`config.mk`:
```
export PLATFORM = ihp-sg13g2
export DESIGN_NAME = uart_rx_os
export DESIGN_NICKNAME = d
export VERILOG_FILES = /design/src/rtl/uart_rx_os.sv
export SDC_FILE = /design/constraint.sdc
export NUM_CORES = 1
export LEC_CHECK = 0
export BUFFER_PORTS_ARGS = -buffer_cell sg13g2_buf_4
export CAP_MARGIN = 10
export CORE_UTILIZATION = 55
export DETAILED_ROUTE_END_ITERATION = 8
export GPL_ROUTABILITY_DRIVEN = 0
export MAX_ROUTING_LAYER = Metal4
export PLACE_DENSITY = 0.78
export SYNTH_ARGS = -nofsm -noshare
export SYNTH_HDL_FRONTEND = slang
export SYNTH_SLANG_ARGS = --single-unit
```
`constraint.sdc`:
```
create_clock -name i_clk_rx -period 2.3 [get_ports i_clk_rx]
set_input_delay 0.23 -clock i_clk_rx [delete_from_list [all_inputs] [get_ports i_clk_rx]]
set_output_delay 0.23 -clock i_clk_rx [all_outputs]
set_load 0.01 [all_outputs]
```
`src/rtl/uart_rx_os.sv`:
```
// rtl/uart_rx_os.sv - 8N1 oversampling UART receiver with 3-sample majority voting
//
// Recovers 8N1 frames from an asynchronous, idle-high serial line. Each bit
// period is CLK_DIV clocks, and each bit is decided by a majority vote of three
// synchronized samples around the middle of the bit. Received bytes are
// offered on a valid/ready handshake. Framing errors and overruns are reported
// as single-cycle pulses.
//
// Parameters:
//   CLK_DIV      clocks per bit period (even, >= 8)
// Ports:
//   i_clk_rx     block clock
//   i_reset      asynchronous active-high reset
//   i_rxd        serial input, asynchronous to i_clk_rx, idle high
//   i_ready      consumer accepts o_data when o_valid & i_ready
//   o_data       last received byte, LSB received first
//   o_valid      o_data holds a byte that has not been accepted
//   o_frame_err  one-cycle pulse: stop bit sampled low
//   o_overrun    one-cycle pulse: byte completed while previous one unaccepted
//   o_busy       receiver FSM is not idle
module uart_rx_os #(
  parameter int CLK_DIV = 16
) (
  input  logic       i_clk_rx,
  input  logic       i_reset,
  input  logic       i_rxd,
  input  logic       i_ready,
  output logic [7:0] o_data,
  output logic       o_valid,
  output logic       o_frame_err,
  output logic       o_overrun,
  output logic       o_busy
);

  localparam int MID = CLK_DIV / 2;
  localparam int CW  = $clog2(CLK_DIV);

  localparam logic [CW-1:0] CNT_LO   = CW'(MID - 1);
  localparam logic [CW-1:0] CNT_MID  = CW'(MID);
  localparam logic [CW-1:0] CNT_DEC  = CW'(MID + 1);
  localparam logic [CW-1:0] CNT_LAST = CW'(CLK_DIV - 1);

  typedef enum logic [2:0] {
    S_IDLE,
    S_START,
    S_DATA,
    S_STOP,
    S_BREAK
  } state_t;

  state_t        state;
  state_t        state_nxt;
  logic          rxd_meta;
  logic          rxd_s;
  logic [CW-1:0] cnt;
  logic [2:0]    bit_idx;
  logic [7:0]    shift;
  logic          smp_lo;
  logic          smp_mid;
  logic          decide;
  logic          last;
  logic          maj;
  logic          stop_decide;
  logic          load_byte;
  logic          overrun_set;
  logic          frame_err_set;

  // Two-flop synchronizer; resets to the idle (high) line level so a reset
  // never fakes a start bit.
  always_ff @(posedge i_clk_rx or posedge i_reset) begin
    if (i_reset) begin
      rxd_meta <= 1'b1;
      rxd_s    <= 1'b1;
    end else begin
      rxd_meta <= i_rxd;
      rxd_s    <= rxd_meta;
    end
  end

  // The third vote is the live synchronized sample in the decision cycle.
  assign decide = (cnt == CNT_DEC);
  assign last   = (cnt == CNT_LAST);
  assign maj    = (smp_lo & smp_mid) | (smp_lo & rxd_s) | (smp_mid & rxd_s);

  // State register
  always_ff @(posedge i_clk_rx or posedge i_reset) begin
    if (i_reset) begin
      state <= S_IDLE;
    end else begin
      state <= state_nxt;
    end
  end

  // Next-state logic
  always_comb begin
    state_nxt = state;
    case (state)
      S_IDLE: begin
        if (!rxd_s) state_nxt = S_START;
      end
      S_START: begin
        if (decide && maj) state_nxt = S_IDLE;
        else if (last)     state_nxt = S_DATA;
      end
      S_DATA: begin
        if (last && bit_idx == 3'd7) state_nxt = S_STOP;
      end
      S_STOP: begin
        // Leave at the decision point rather than the end of the stop bit so
        // a following start bit is never missed.
        if (decide) state_nxt = maj ? S_IDLE : S_BREAK;
      end
      S_BREAK: begin
        if (rxd_s) state_nxt = S_IDLE;
      end
      default: state_nxt = S_IDLE;
    endcase
  end

  // Output / control decode
  always_comb begin
    o_busy        = (state != S_IDLE);
    stop_decide   = (state == S_STOP) && decide;
    load_byte     = stop_decide && maj && (!o_valid || i_ready);
    overrun_set   = stop_decide && maj && o_valid && !i_ready;
    frame_err_set = stop_decide && !maj;
  end

  // Bit timing, vote samples and shift register
  always_ff @(posedge i_clk_rx or posedge i_reset) begin
    if (i_reset) begin
      cnt     <= '0;
      bit_idx <= 3'd0;
      shift   <= 8'h00;
      smp_lo  <= 1'b1;
      smp_mid <= 1'b1;
    end else begin
      if (state == S_IDLE || state_nxt == S_IDLE || state_nxt == S_BREAK || last) begin
        cnt <= '0;
      end else begin
        cnt <= cnt + 1'b1;
      end

      if (cnt == CNT_LO)  smp_lo  <= rxd_s;
      if (cnt == CNT_MID) smp_mid <= rxd_s;

      if (state == S_START) begin
        bit_idx <= 3'd0;
      end else if (state == S_DATA && last) begin
        bit_idx <= bit_idx + 3'd1;
      end

      if (state == S_DATA && decide) begin
        shift <= {maj, shift[7:1]};
      end
    end
  end

  // Byte handshake and status pulses
  always_ff @(posedge i_clk_rx or posedge i_reset) begin
    if (i_reset) begin
      o_data      <= 8'h00;
      o_valid     <= 1'b0;
      o_frame_err <= 1'b0;
      o_overrun   <= 1'b0;
    end else begin
      o_frame_err <= frame_err_set;
      o_overrun   <= overrun_set;
      if (load_byte) begin
        o_data  <= shift;
        o_valid <= 1'b1;
      end else if (o_valid && i_ready) begin
        o_valid <= 1'b0;
      end
    end
  end

endmodule
```
# ---- Word-level counts from Yosys, hierarchy flattened
# Cells that the tools add are included.
dict set report word_totals {
  word_cells 65
  inputBits 4
  regBits 33
}
dict set report op_classes {
  n_eq_ne 10
  muxes 13
  n_bitwise 5
  n_reduce_logical 23
  n_addsub 2
}
# operator n
set ops {}
lappend ops {{$mux 3} 9}
lappend ops {{$pmux 3 s5} 1}
lappend ops {{$eq 4x4->1 const B} 3}
lappend ops {{$logic_and 1x1->1} 11}
lappend ops {{$eq 3x3->1 const B} 3}
lappend ops {{$eq 3x2->1 const B} 2}
lappend ops {{$logic_not 3->1} 2}
lappend ops {{$add 4x1->4 const B} 1}
lappend ops {{$eq 4x3->1 const B} 1}
lappend ops {{$logic_or 1x1->1} 4}
lappend ops {{$mux 4} 1}
lappend ops {{$reduce_bool 2->1} 2}
lappend ops {{$add 3x1->3 const B} 1}
lappend ops {{$and 1x1->1} 3}
lappend ops {{$eq 3x1->1 const B} 1}
lappend ops {{$logic_not 1->1} 3}
lappend ops {{$reduce_bool 3->1} 1}
lappend ops {{$mux 1} 2}
lappend ops {{$or 1x1->1} 2}

# ---- Depth between registers and ports, before layout
# Gate-level depths: netlist of run 1.
dict set report depth {
  word_depth 11
  ltp_mapped 6
  mapped_depth_nobuf 5
}

# ---- Worst setup path after synthesis of run 1
# No wires, ideal clock.
dict set report synth_timing {
  path_type {register to register}
  from {register cnt[2]}
  to {register o_data[0]}
  path_stages_with_launch 7
  setup_slack_ns 1.265
  t_arrival_ns 0.916
  setup_ns 0.118
  cell_sequence {dfrbpq_1 nor2_2 and3_2 nand4_1 nand2b_1 buf_4 mux2_1}
}
dict set report synth_via {
  elab_chain_cells 4
}
# element line_no
set synth_rtl {}
lappend synth_rtl {{start: declaration} 55} ;# logic [CW-1:0] cnt;
lappend synth_rtl {{start signal: assignment} 141} ;# cnt <= cnt + 1'b1;
lappend synth_rtl {{$eq 4x4->1} 81} ;# assign decide = (cnt == CNT_DEC);
lappend synth_rtl {{$logic_and 1x1->1} 123} ;# stop_decide = (state == S_STOP) && decide;
lappend synth_rtl {{$logic_and 1x1->1 (2 in a row)} 124} ;# load_byte = stop_decide && maj && (!o_valid || i_ready);
lappend synth_rtl {{end signal: assignment} 170} ;# o_data <= shift;
lappend synth_rtl {{end: declaration} 28} ;# output logic [7:0] o_data,
# Every way passes these cells.
# A chain may end at the register's enable or synchronous reset.

# ---- Worst setup path in the final report of run 1
dict set report layout_timing {
  from {register cnt[1]}
  to {register o_data[1]}
}
# The elaborated chain is that of the path after synthesis.

==> PnR_summary.wiki, run 1 <==
{| class="wikitable"
! Metric !! Value
|-
| Maximum root-to-sink buffer count || 2
|-
| Slew of the pin with the lowest slew margin || around 0.31 ns
|-
| Htree depth || 3
|-
| Count of distinct cell types in the synthesized netlist || 24
|-
| Portion of the post-synthesis area used by sequential elements || 63.1%
|-
| Most instantiated cells after synthesis || dfrbpq_1 (33), mux2_1 (18), nor2_1 (10)
|-
| Routed via count divided by cell count || 5.89
|-
| Path type of the worst setup path || flop to flop
|-
| Synthesized netlist cell count || ~120
|-
| Result of the run || finished, final reports clean
|-
| Relative slew margins || 87.6%
|-
| Number of fillers in the final layout || 198
|-
| Antenna cells || 0
|-
| Number of gates given a new drive strength after cts || 0
|-
| Yosys warnings || 1
|-
| Total power density per cell area || 444 nW/um^2
|-
| Total vias in the final route || 878
|-
| Max-slew violations || 0
|-
| Worst hold-check path type || input pin to flop
|-
| Number of violations reported at the end of detailed-routing iteration 0 || 64
|-
| Number of rows in the core area || 17
|-
| Clock sink total || 33
|-
| Antenna-violating nets left || 0
|-
| Synthesized-area fraction occupied by ao, oa, aoi and oai cells || under 10%
|-
| Main combinational cell family by area after synthesis || simple AND/OR/NAND/NOR gates
|-
| Worst Setup Start Kind || flop
|-
| Post-synthesis share of cell area spent on and, or, nand and nor gates || approximately 17%
|-
| Synthesized Nets || 119
|-
| Flip-flop cell with the highest count after synthesis || dfrbpq_1
|-
| Unrepaired setup endpoints after global routing || no
|-
| DPL Wire Length || 2.56 mm
|-
| Synth area leaders || dfrbpq_1 (63%), mux2_1 (13%), nor2_1 (2.8%)
|-
| Endpoint type of the worst setup path || flop
|-
| Fraction of final layout cells with drive strength greater than 1 || 18.8%
|-
| Yosys top cell by area || dfrbpq_1
|-
| Initial Util || 58.9%
|-
| Max-fanout violation count || 0
|-
| CTS tree || done
|-
| Post-layout util || 67.0%
|-
| Wire length reported by the detailed router || between 3 and 4 mm
|-
| Area inside the core boundary || roughly 4300 sq um
|-
| Hold-fix buffers at CTS || 0
|-
| Register clock-pin slew on the reported worst setup and hold paths || about 0.060 ns
|-
| Layout Skew || 0.00545 ns
|-
| Worst EP arrival || 1.43 ns
|-
| Layout net count || 148
|-
| Mean instance size in the synthesized netlist || 22.3 sq um
|-
| Number of global-route vias before repair || 958
|-
| Clock insertion delay at the later pin of the skew report || 0.23 ns
|-
| Fin crit period || around 1.3 ns
|-
| Xor/xnor cell area share of the yosys netlist || 2.83%
|-
| First-pass GRT wire length || 5.74 mm
|-
| Chip Height || 103 um
|-
| Pre-antenna DRT Iters || 4
|-
| Total routing usage reported by global routing || 7.14%
|-
| Sum of overflow across all layers after global routing || 0
|-
| Area share of the largest cell type after synthesis || between 60% and 70%
|-
| Post CTS Setup Buffer Count || 0
|-
| Num tapcells || 0
|-
| Antenna violations before repair || 0
|-
| Die extent in x || around 100 um
|-
| Maximum achievable frequency || 758 MHz
|-
| Post-synthesis register bit count || 33
|-
| Number of input and output port buffers inserted || 15
|-
| Dominant cell by count in the synthesized netlist || dfrbpq_1
|-
| Die footprint || 10700 sq um
|-
| VDD IR max || between 2 and 3 mV
|-
| Library cell used as clock root buffer || buf_2
|-
| Num ports || 16
|-
| Leak pwr || 106 nW
|-
| Share of the cycle needed by the critical path after routing || approximately 57%
|-
| Largest net degree at the start of global routing || 9
|-
| Number of buffers created by CTS || 9
|-
| Summed instance area of the synthesized netlist || 2560 sq um
|-
| Total negative slack for setup checks || 0 ns
|-
| DRC violation count after routing || 0
|-
| Worst path required time || 2.41 ns
|-
| Max-capacitance violation count || 0
|-
| Critical path fanouts, max || 8
|-
| Final hold viol count || 0
|-
| Share of cell area taken by muxes after synthesis || 12.7%
|-
| Setup Viol. Count Final || 0
|-
| Area added between synthesis and finish || 13.7%
|-
| Routed wire length per instance || 22.6 um
|}
critical path, stage by stage (launching register included):
cell	delay, ns
dfrbpq_1	0.24
nor2_2	0.08
and3_2	0.17
nand4_1	0.18
nand2b_1	0.32
mux2_1	0.20
area by class of cell:
cell class	instances	area [sq um]	share of cell area, %
inverters	5	27.2	0.933
clock buffers	9	81.6	2.80
flip-flops and latches	33	1620	55.4
repair buffers	19	247	8.46
multi-input cells	76	905	31.1
clock inverters	7	38.1	1.31
per-stage QoR:
| stage | cells | hold WS [ns] | setup slack [ns] | power, W | instance area [sq um] |
|---|---|---|---|---|---|
| after floorplan | 115 | 0.184 | 1.27 | 0.00104 | 2560 |
| after global placement | 133 | 0.186 | 1.06 | 0.00109 | 2800 |
| after detailed placement | 133 | 0.184 | 1.01 | 0.00109 | 2800 |
| after CTS | 149 | 0.101 | 0.987 | 0.00130 | 2920 |
| after global routing | 149 | 0.0726 | 0.847 | 0.00136 | 2920 |
| final | 149 | 0.110 | 0.982 | 0.00130 | 2920 |
sequential cells by signal (all words and copies together), names as in the netlist:
| signal | flops |
|---|---|
| bit_idx | 3 |
| smp_mid | 1 |
| shift | 8 |
| rxd_meta | 1 |
| o_data | 8 |
| state | 3 |
| cnt | 4 |
| smp_lo | 1 |
| o_valid | 1 |
| rxd_s | 1 |
| o_overrun | 1 |
| o_frame_err | 1 |
cells by family after synthesis:
group,count (synthesis)
flip-flops,33
buffers and inverters,6
AND/OR/NAND/NOR,47
AO/OA/AOI/OAI,6
multiplexers,18
XOR/XNOR,5
metal layers:
| metal | GRT usage [%] | up-vias | wire length [um] | part of all wire (%) |
|---|---|---|---|---|
| Metal1 | - | 483 | - | - |
| Metal5 | - | - | 0 | 0 |
| Metal4 | 0 | 0 | 10 | 0.30 |
| Metal2 | 13.9 | 391 | 1930 | 57 |
| Metal3 | 7.40 | 4 | 1420 | 42 |
layout by cell type, fill, tap and decap left out, types with 2 or more instances in the layout:
| cell | netlist | layout |
|---|---|---|
| nor2_1 | 10 | 10 |
| nand2_1 | 7 | 7 |
| nand3_1 | 3 | 3 |
| buf_1 | 0 | 4 |
| mux2_1 | 18 | 18 |
| buf_2 | 0 | 9 |
| buf_4 | 1 | 15 |
| and2_1 | 2 | 2 |
| xnor2_1 | 3 | 3 |
| a21o_1 | 3 | 3 |
| nor4_1 | 2 | 2 |
| nor2b_1 | 3 | 3 |
| xor2_1 | 2 | 2 |
| nand4_1 | 2 | 2 |
| nor3_1 | 5 | 5 |
| inv_1 | 5 | 12 |
| nand2b_1 | 6 | 6 |
| dfrbpq_1 | 33 | 33 |
| a21oi_1 | 2 | 2 |
| nor4_2 | 2 | 2 |
power by group:
| group | total [W] | switching [W] | internal, W |
|---|---|---|---|
| combinational | 0.000173 | 0.0000895 | 0.0000835 |
| clock | 0.000214 | 0.000128 | 0.0000859 |
| sequential | 0.000908 | 0.0000493 | 0.000859 |
path summary, 6_finish.rpt:
check	startpoint	endpoint	slack, ns	cells past startpoint
max	cnt[1]	o_data[1]	0.98	5
min	i_rxd	rxd_meta	0.11	2
max reg2reg	cnt[1]	o_data[1]	0.98	5
min reg2reg	rxd_meta	rxd_s	0.20	0
max in group asynchronous	i_reset	o_data[6]	1.44	4
min in group asynchronous	i_reset	o_overrun	0.34	2
Power figures use the tool's default switching activity.
==> run 2: changes to the inputs <==
--- a/config.mk
+++ b/config.mk
@@ -5,6 +5,7 @@
 export SDC_FILE = /design/constraint.sdc
 export NUM_CORES = 1
 export LEC_CHECK = 0
+export ABC_AREA = 1
 export BUFFER_PORTS_ARGS = -buffer_cell sg13g2_buf_4
 export CAP_MARGIN = 10
 export CORE_UTILIZATION = 55
==> constraint.sdc (replaced) <==
create_clock -name i_clk_rx -period 1.3 [get_ports i_clk_rx]
set_input_delay 0.13 -clock i_clk_rx [delete_from_list [all_inputs] [get_ports i_clk_rx]]
set_output_delay 0.13 -clock i_clk_rx [all_outputs]
set_load 0.01 [all_outputs]
==> run 2 against run 1 <==
Power up 83%. Clock power is 81% higher. Flip-flop and latch count unchanged. Critical path depth is 3 higher. Cell count grew 28%. Synthesized cell count increased by 31%. Worst setup slack got worse by 0.80 ns.
==> PnR_summary.wiki, run 2 <==
{| class="wikitable"
! Metric !! Value
|-
| Number of buffers created by CTS || 9
|-
| Antenna violations before repair || 0
|-
| Endpoint type of the worst setup path || flop
|-
| Relative slew margins || 91.1%
|-
| Register clock-pin slew on the reported worst setup and hold paths || 0.06 ns
|-
| First-pass GRT wire length || 6.49 mm
|-
| Worst Setup Start Kind || flop
|-
| Total routing usage reported by global routing || 7.69%
|-
| Max-slew violations || 0
|-
| Wire length on Metal4 || 47 um
|-
| Total power density per cell area || between 700 and 800 nW/um^2
|-
| Pre-antenna DRT Iters || 4
|-
| Worst setup slack for register-to-register paths || 0.18 ns
|-
| Number of fillers in the final layout || around 240
|-
| Initial Util || 56.5%
|-
| Yosys top cell by area || dfrbpq_1
|-
| Setup Viol. Count Final || 0
|-
| Synthesized Nets || 155
|-
| Largest net degree at the start of global routing || 9
|-
| CTS tree || done
|-
| Num tapcells || 0
|-
| Source of the worst register-to-register timing path || state[2]
|-
| Commonest non-fill, non-tap cell in the layout || dfrbpq_1
|-
| Worst EP arrival || around 1.2 ns
|-
| Sum of overflow across all layers after global routing || 0
|-
| Final design instance area without fill || roughly 3100 sq um
|-
| Yosys warnings || 1
|-
| Maximum root-to-sink buffer count || 2
|-
| Area inside the core boundary || 4700 sq um
|-
| Leak pwr || approximately 120 nW
|-
| Total negative slack for setup checks || 0 ns
|-
| Max-fanout violation count || 0
|-
| Clock sink total || 33
|-
| Critical path fanouts, max || 6
|-
| Htree depth || 3
|-
| Total vias in the final route || 1067
|-
| Max-capacitance violation count || 0
|-
| Antenna cells || 0
|-
| Antenna-violating nets left || 0
|-
| Routed wire length per instance || 20.1 um
|-
| DPL Wire Length || 2.98 mm
|-
| Num ports || 16
|-
| Slew of the pin with the lowest slew margin || 0.222 ns
|-
| Count of distinct cell types in the synthesized netlist || 23
|-
| Wire length reported by the detailed router || about 3.8 mm
|-
| DRC violation count after routing || 0
|-
| Chip Height || ~100 um
|-
| Die extent in x || 105 um
|-
| Most instantiated cells after synthesis || dfrbpq_1 (33), inv_1 (22), nand2_1 (20)
|-
| Number of global-route vias before repair || 1113
|-
| Post-synthesis register bit count || 33
|-
| Flip-flop cell with the highest count after synthesis || dfrbpq_1
|-
| Crit path capture || o_data[6]
|-
| Worst hold-check path type || input pin to flop
|-
| Detailed-routed wire length on Metal3 || ~1.6 mm
|-
| Layout Skew || 0.00514 ns
|-
| Number of rows in the core area || 18
|-
| Mean instance size in the synthesized netlist || 17.6 sq um
|-
| Synthesized netlist cell count || about 150
|-
| Area added between synthesis and finish || 14.8%
|-
| Fin crit period || 1.12 ns
|-
| Number of input and output port buffers inserted || 15
|-
| Die footprint || 10900 sq um
|-
| Critical Path Start || state[2]
|-
| Maximum achievable frequency || 891 MHz
|-
| Top layer used by detailed routing || Metal4
|-
| Result of the run || finished, final reports clean
|-
| Clock insertion delay at the later pin of the skew report || ~0.23 ns
|-
| Final hold viol count || 0
|-
| Largest registers ranked by flip-flop count || o_data (8), shift (8), cnt (4)
|-
| Area share of the largest cell type after synthesis || 60.8%
|-
| Dominant cell by count in the synthesized netlist || dfrbpq_1
|-
| Unrepaired setup endpoints after global routing || no
|-
| End of the worst register-to-register path || o_data[6]
|-
| Share of the cycle needed by the critical path after routing || between 80% and 90%
|-
| Routed via count divided by cell count || 5.59
|-
| Portion of the post-synthesis area used by sequential elements || 60.8%
|-
| Synth area leaders || dfrbpq_1 (61%), nand2_1 (5.5%), inv_1 (4.5%)
|-
| Library cell used as clock root buffer || buf_2
|-
| Worst path required time || 1.41 ns
|-
| Fraction of final layout cells with drive strength greater than 1 || ~25%
|-
| VDD IR max || around 7.3 mV
|-
| Wl on Metal2 || 2.24 mm
|-
| Summed instance area of the synthesized netlist || approximately 2700 sq um
|-
| Layout net count || 190
|-
| Worst-case reg-to-reg path depth || 8
|-
| Most frequent cells in the layout || dfrbpq_1 (33), inv_1 (29), nand2_1 (20)
|-
| Number of violations reported at the end of detailed-routing iteration 0 || 34
|-
| Total placed instance area || 2920 sq um
|-
| Path type of the worst setup path || flop to flop
|}
run 2: changes by cell type in the layout (fill, tap and decap cells not counted), sizes merged, moves of 2 or more:
| cell | change |
|---|---|
| nor2 | +5 |
| inv | +20 |
| a21oi | +7 |
| nand2 | +19 |
| xor2 | -2 |
| o21ai | +9 |
| and2 | -2 |
| nor3 | +6 |
| nand3 | +2 |
| buf | +6 |
| nor4 | -4 |
| a21o | -2 |
| xnor2 | -2 |
| mux2 | -17 |
run 2: metrics by stage:
step                      hold WS, ns  util [%]  instances  total power, W  setup WS, ns
after global placement          0.184      62.0        174         0.00199         0.247
after floorplan                 0.181         -        151         0.00188         0.357
final                           0.150      64.9        191         0.00237         0.177
after CTS                     0.00386      64.5        190         0.00238         0.191
after global routing            0.157      64.9        191         0.00249        0.0755
after detailed placement        0.185      62.0        174         0.00200         0.216
run 2: timing repair:
| item | in CTS | in global routing |
|---|---|---|
| hold endpoints to repair | 0 | 1 |
| gates resized for setup | 0 | 0 |
| setup buffers | 0 | 0 |
| hold buffers | 0 | 1 |
run 2: logic make-up after synthesis:
logic type / after synthesis / share of synthesized area, %
AO/OA/AOI/OAI: 20 / 7.58
XOR/XNOR: 1 / 0.546
buffers and inverters: 27 / 6.69
flip-flops: 33 / 60.8
multiplexers: 1 / 0.751
AND/OR/NAND/NOR: 69 / 23.6
run 2: metal layers:
metal | GRT usage (%) | vias up
Metal1 | - | 581
Metal2 | 15.1 | 472
Metal3 | 7.85 | 14
Metal4 | 0.0903 | 0
Metal5 | - | -
run 2: worst min-delay path by stage:
stage               startpoint        end  slack, ns  cells past startpoint
CTS                      i_rxd   rxd_meta      0.004                      2
finish                 i_ready  o_overrun       0.15                      4
detailed placement    rxd_meta      rxd_s       0.19                      0
global route           i_ready  o_overrun       0.16                      4
global placement      rxd_meta      rxd_s       0.18                      0
floorplan                i_rxd   rxd_meta       0.18                      1
run 2: layout make-up:
class,count,area (sq um),area share [%]
Sequential cell,33,1620,53.0
Multi-Input combinational cell,91,864,28.3
Timing Repair Buffer,26,307,10.0
Inverter,25,145,4.76
Clock buffer,9,81.6,2.68
Clock inverter,7,38.1,1.25
run 2: critical path, stage by stage, from the launching register on:
cell and delay (ns):
dfrbpq_1 0.24, inv_4 0.04, nand3_1 0.13, nor2_2 0.10
nand2_2 0.06, nor2_2 0.12, buf_1 0.19, nor2_1 0.06
a21oi_1 0.06
run 2: power breakdown:
group          internal, W  switching, W  total, W
combinational     0.000178      0.000228  0.000406
sequential         0.00152     0.0000592   0.00158
clock             0.000152      0.000235  0.000387
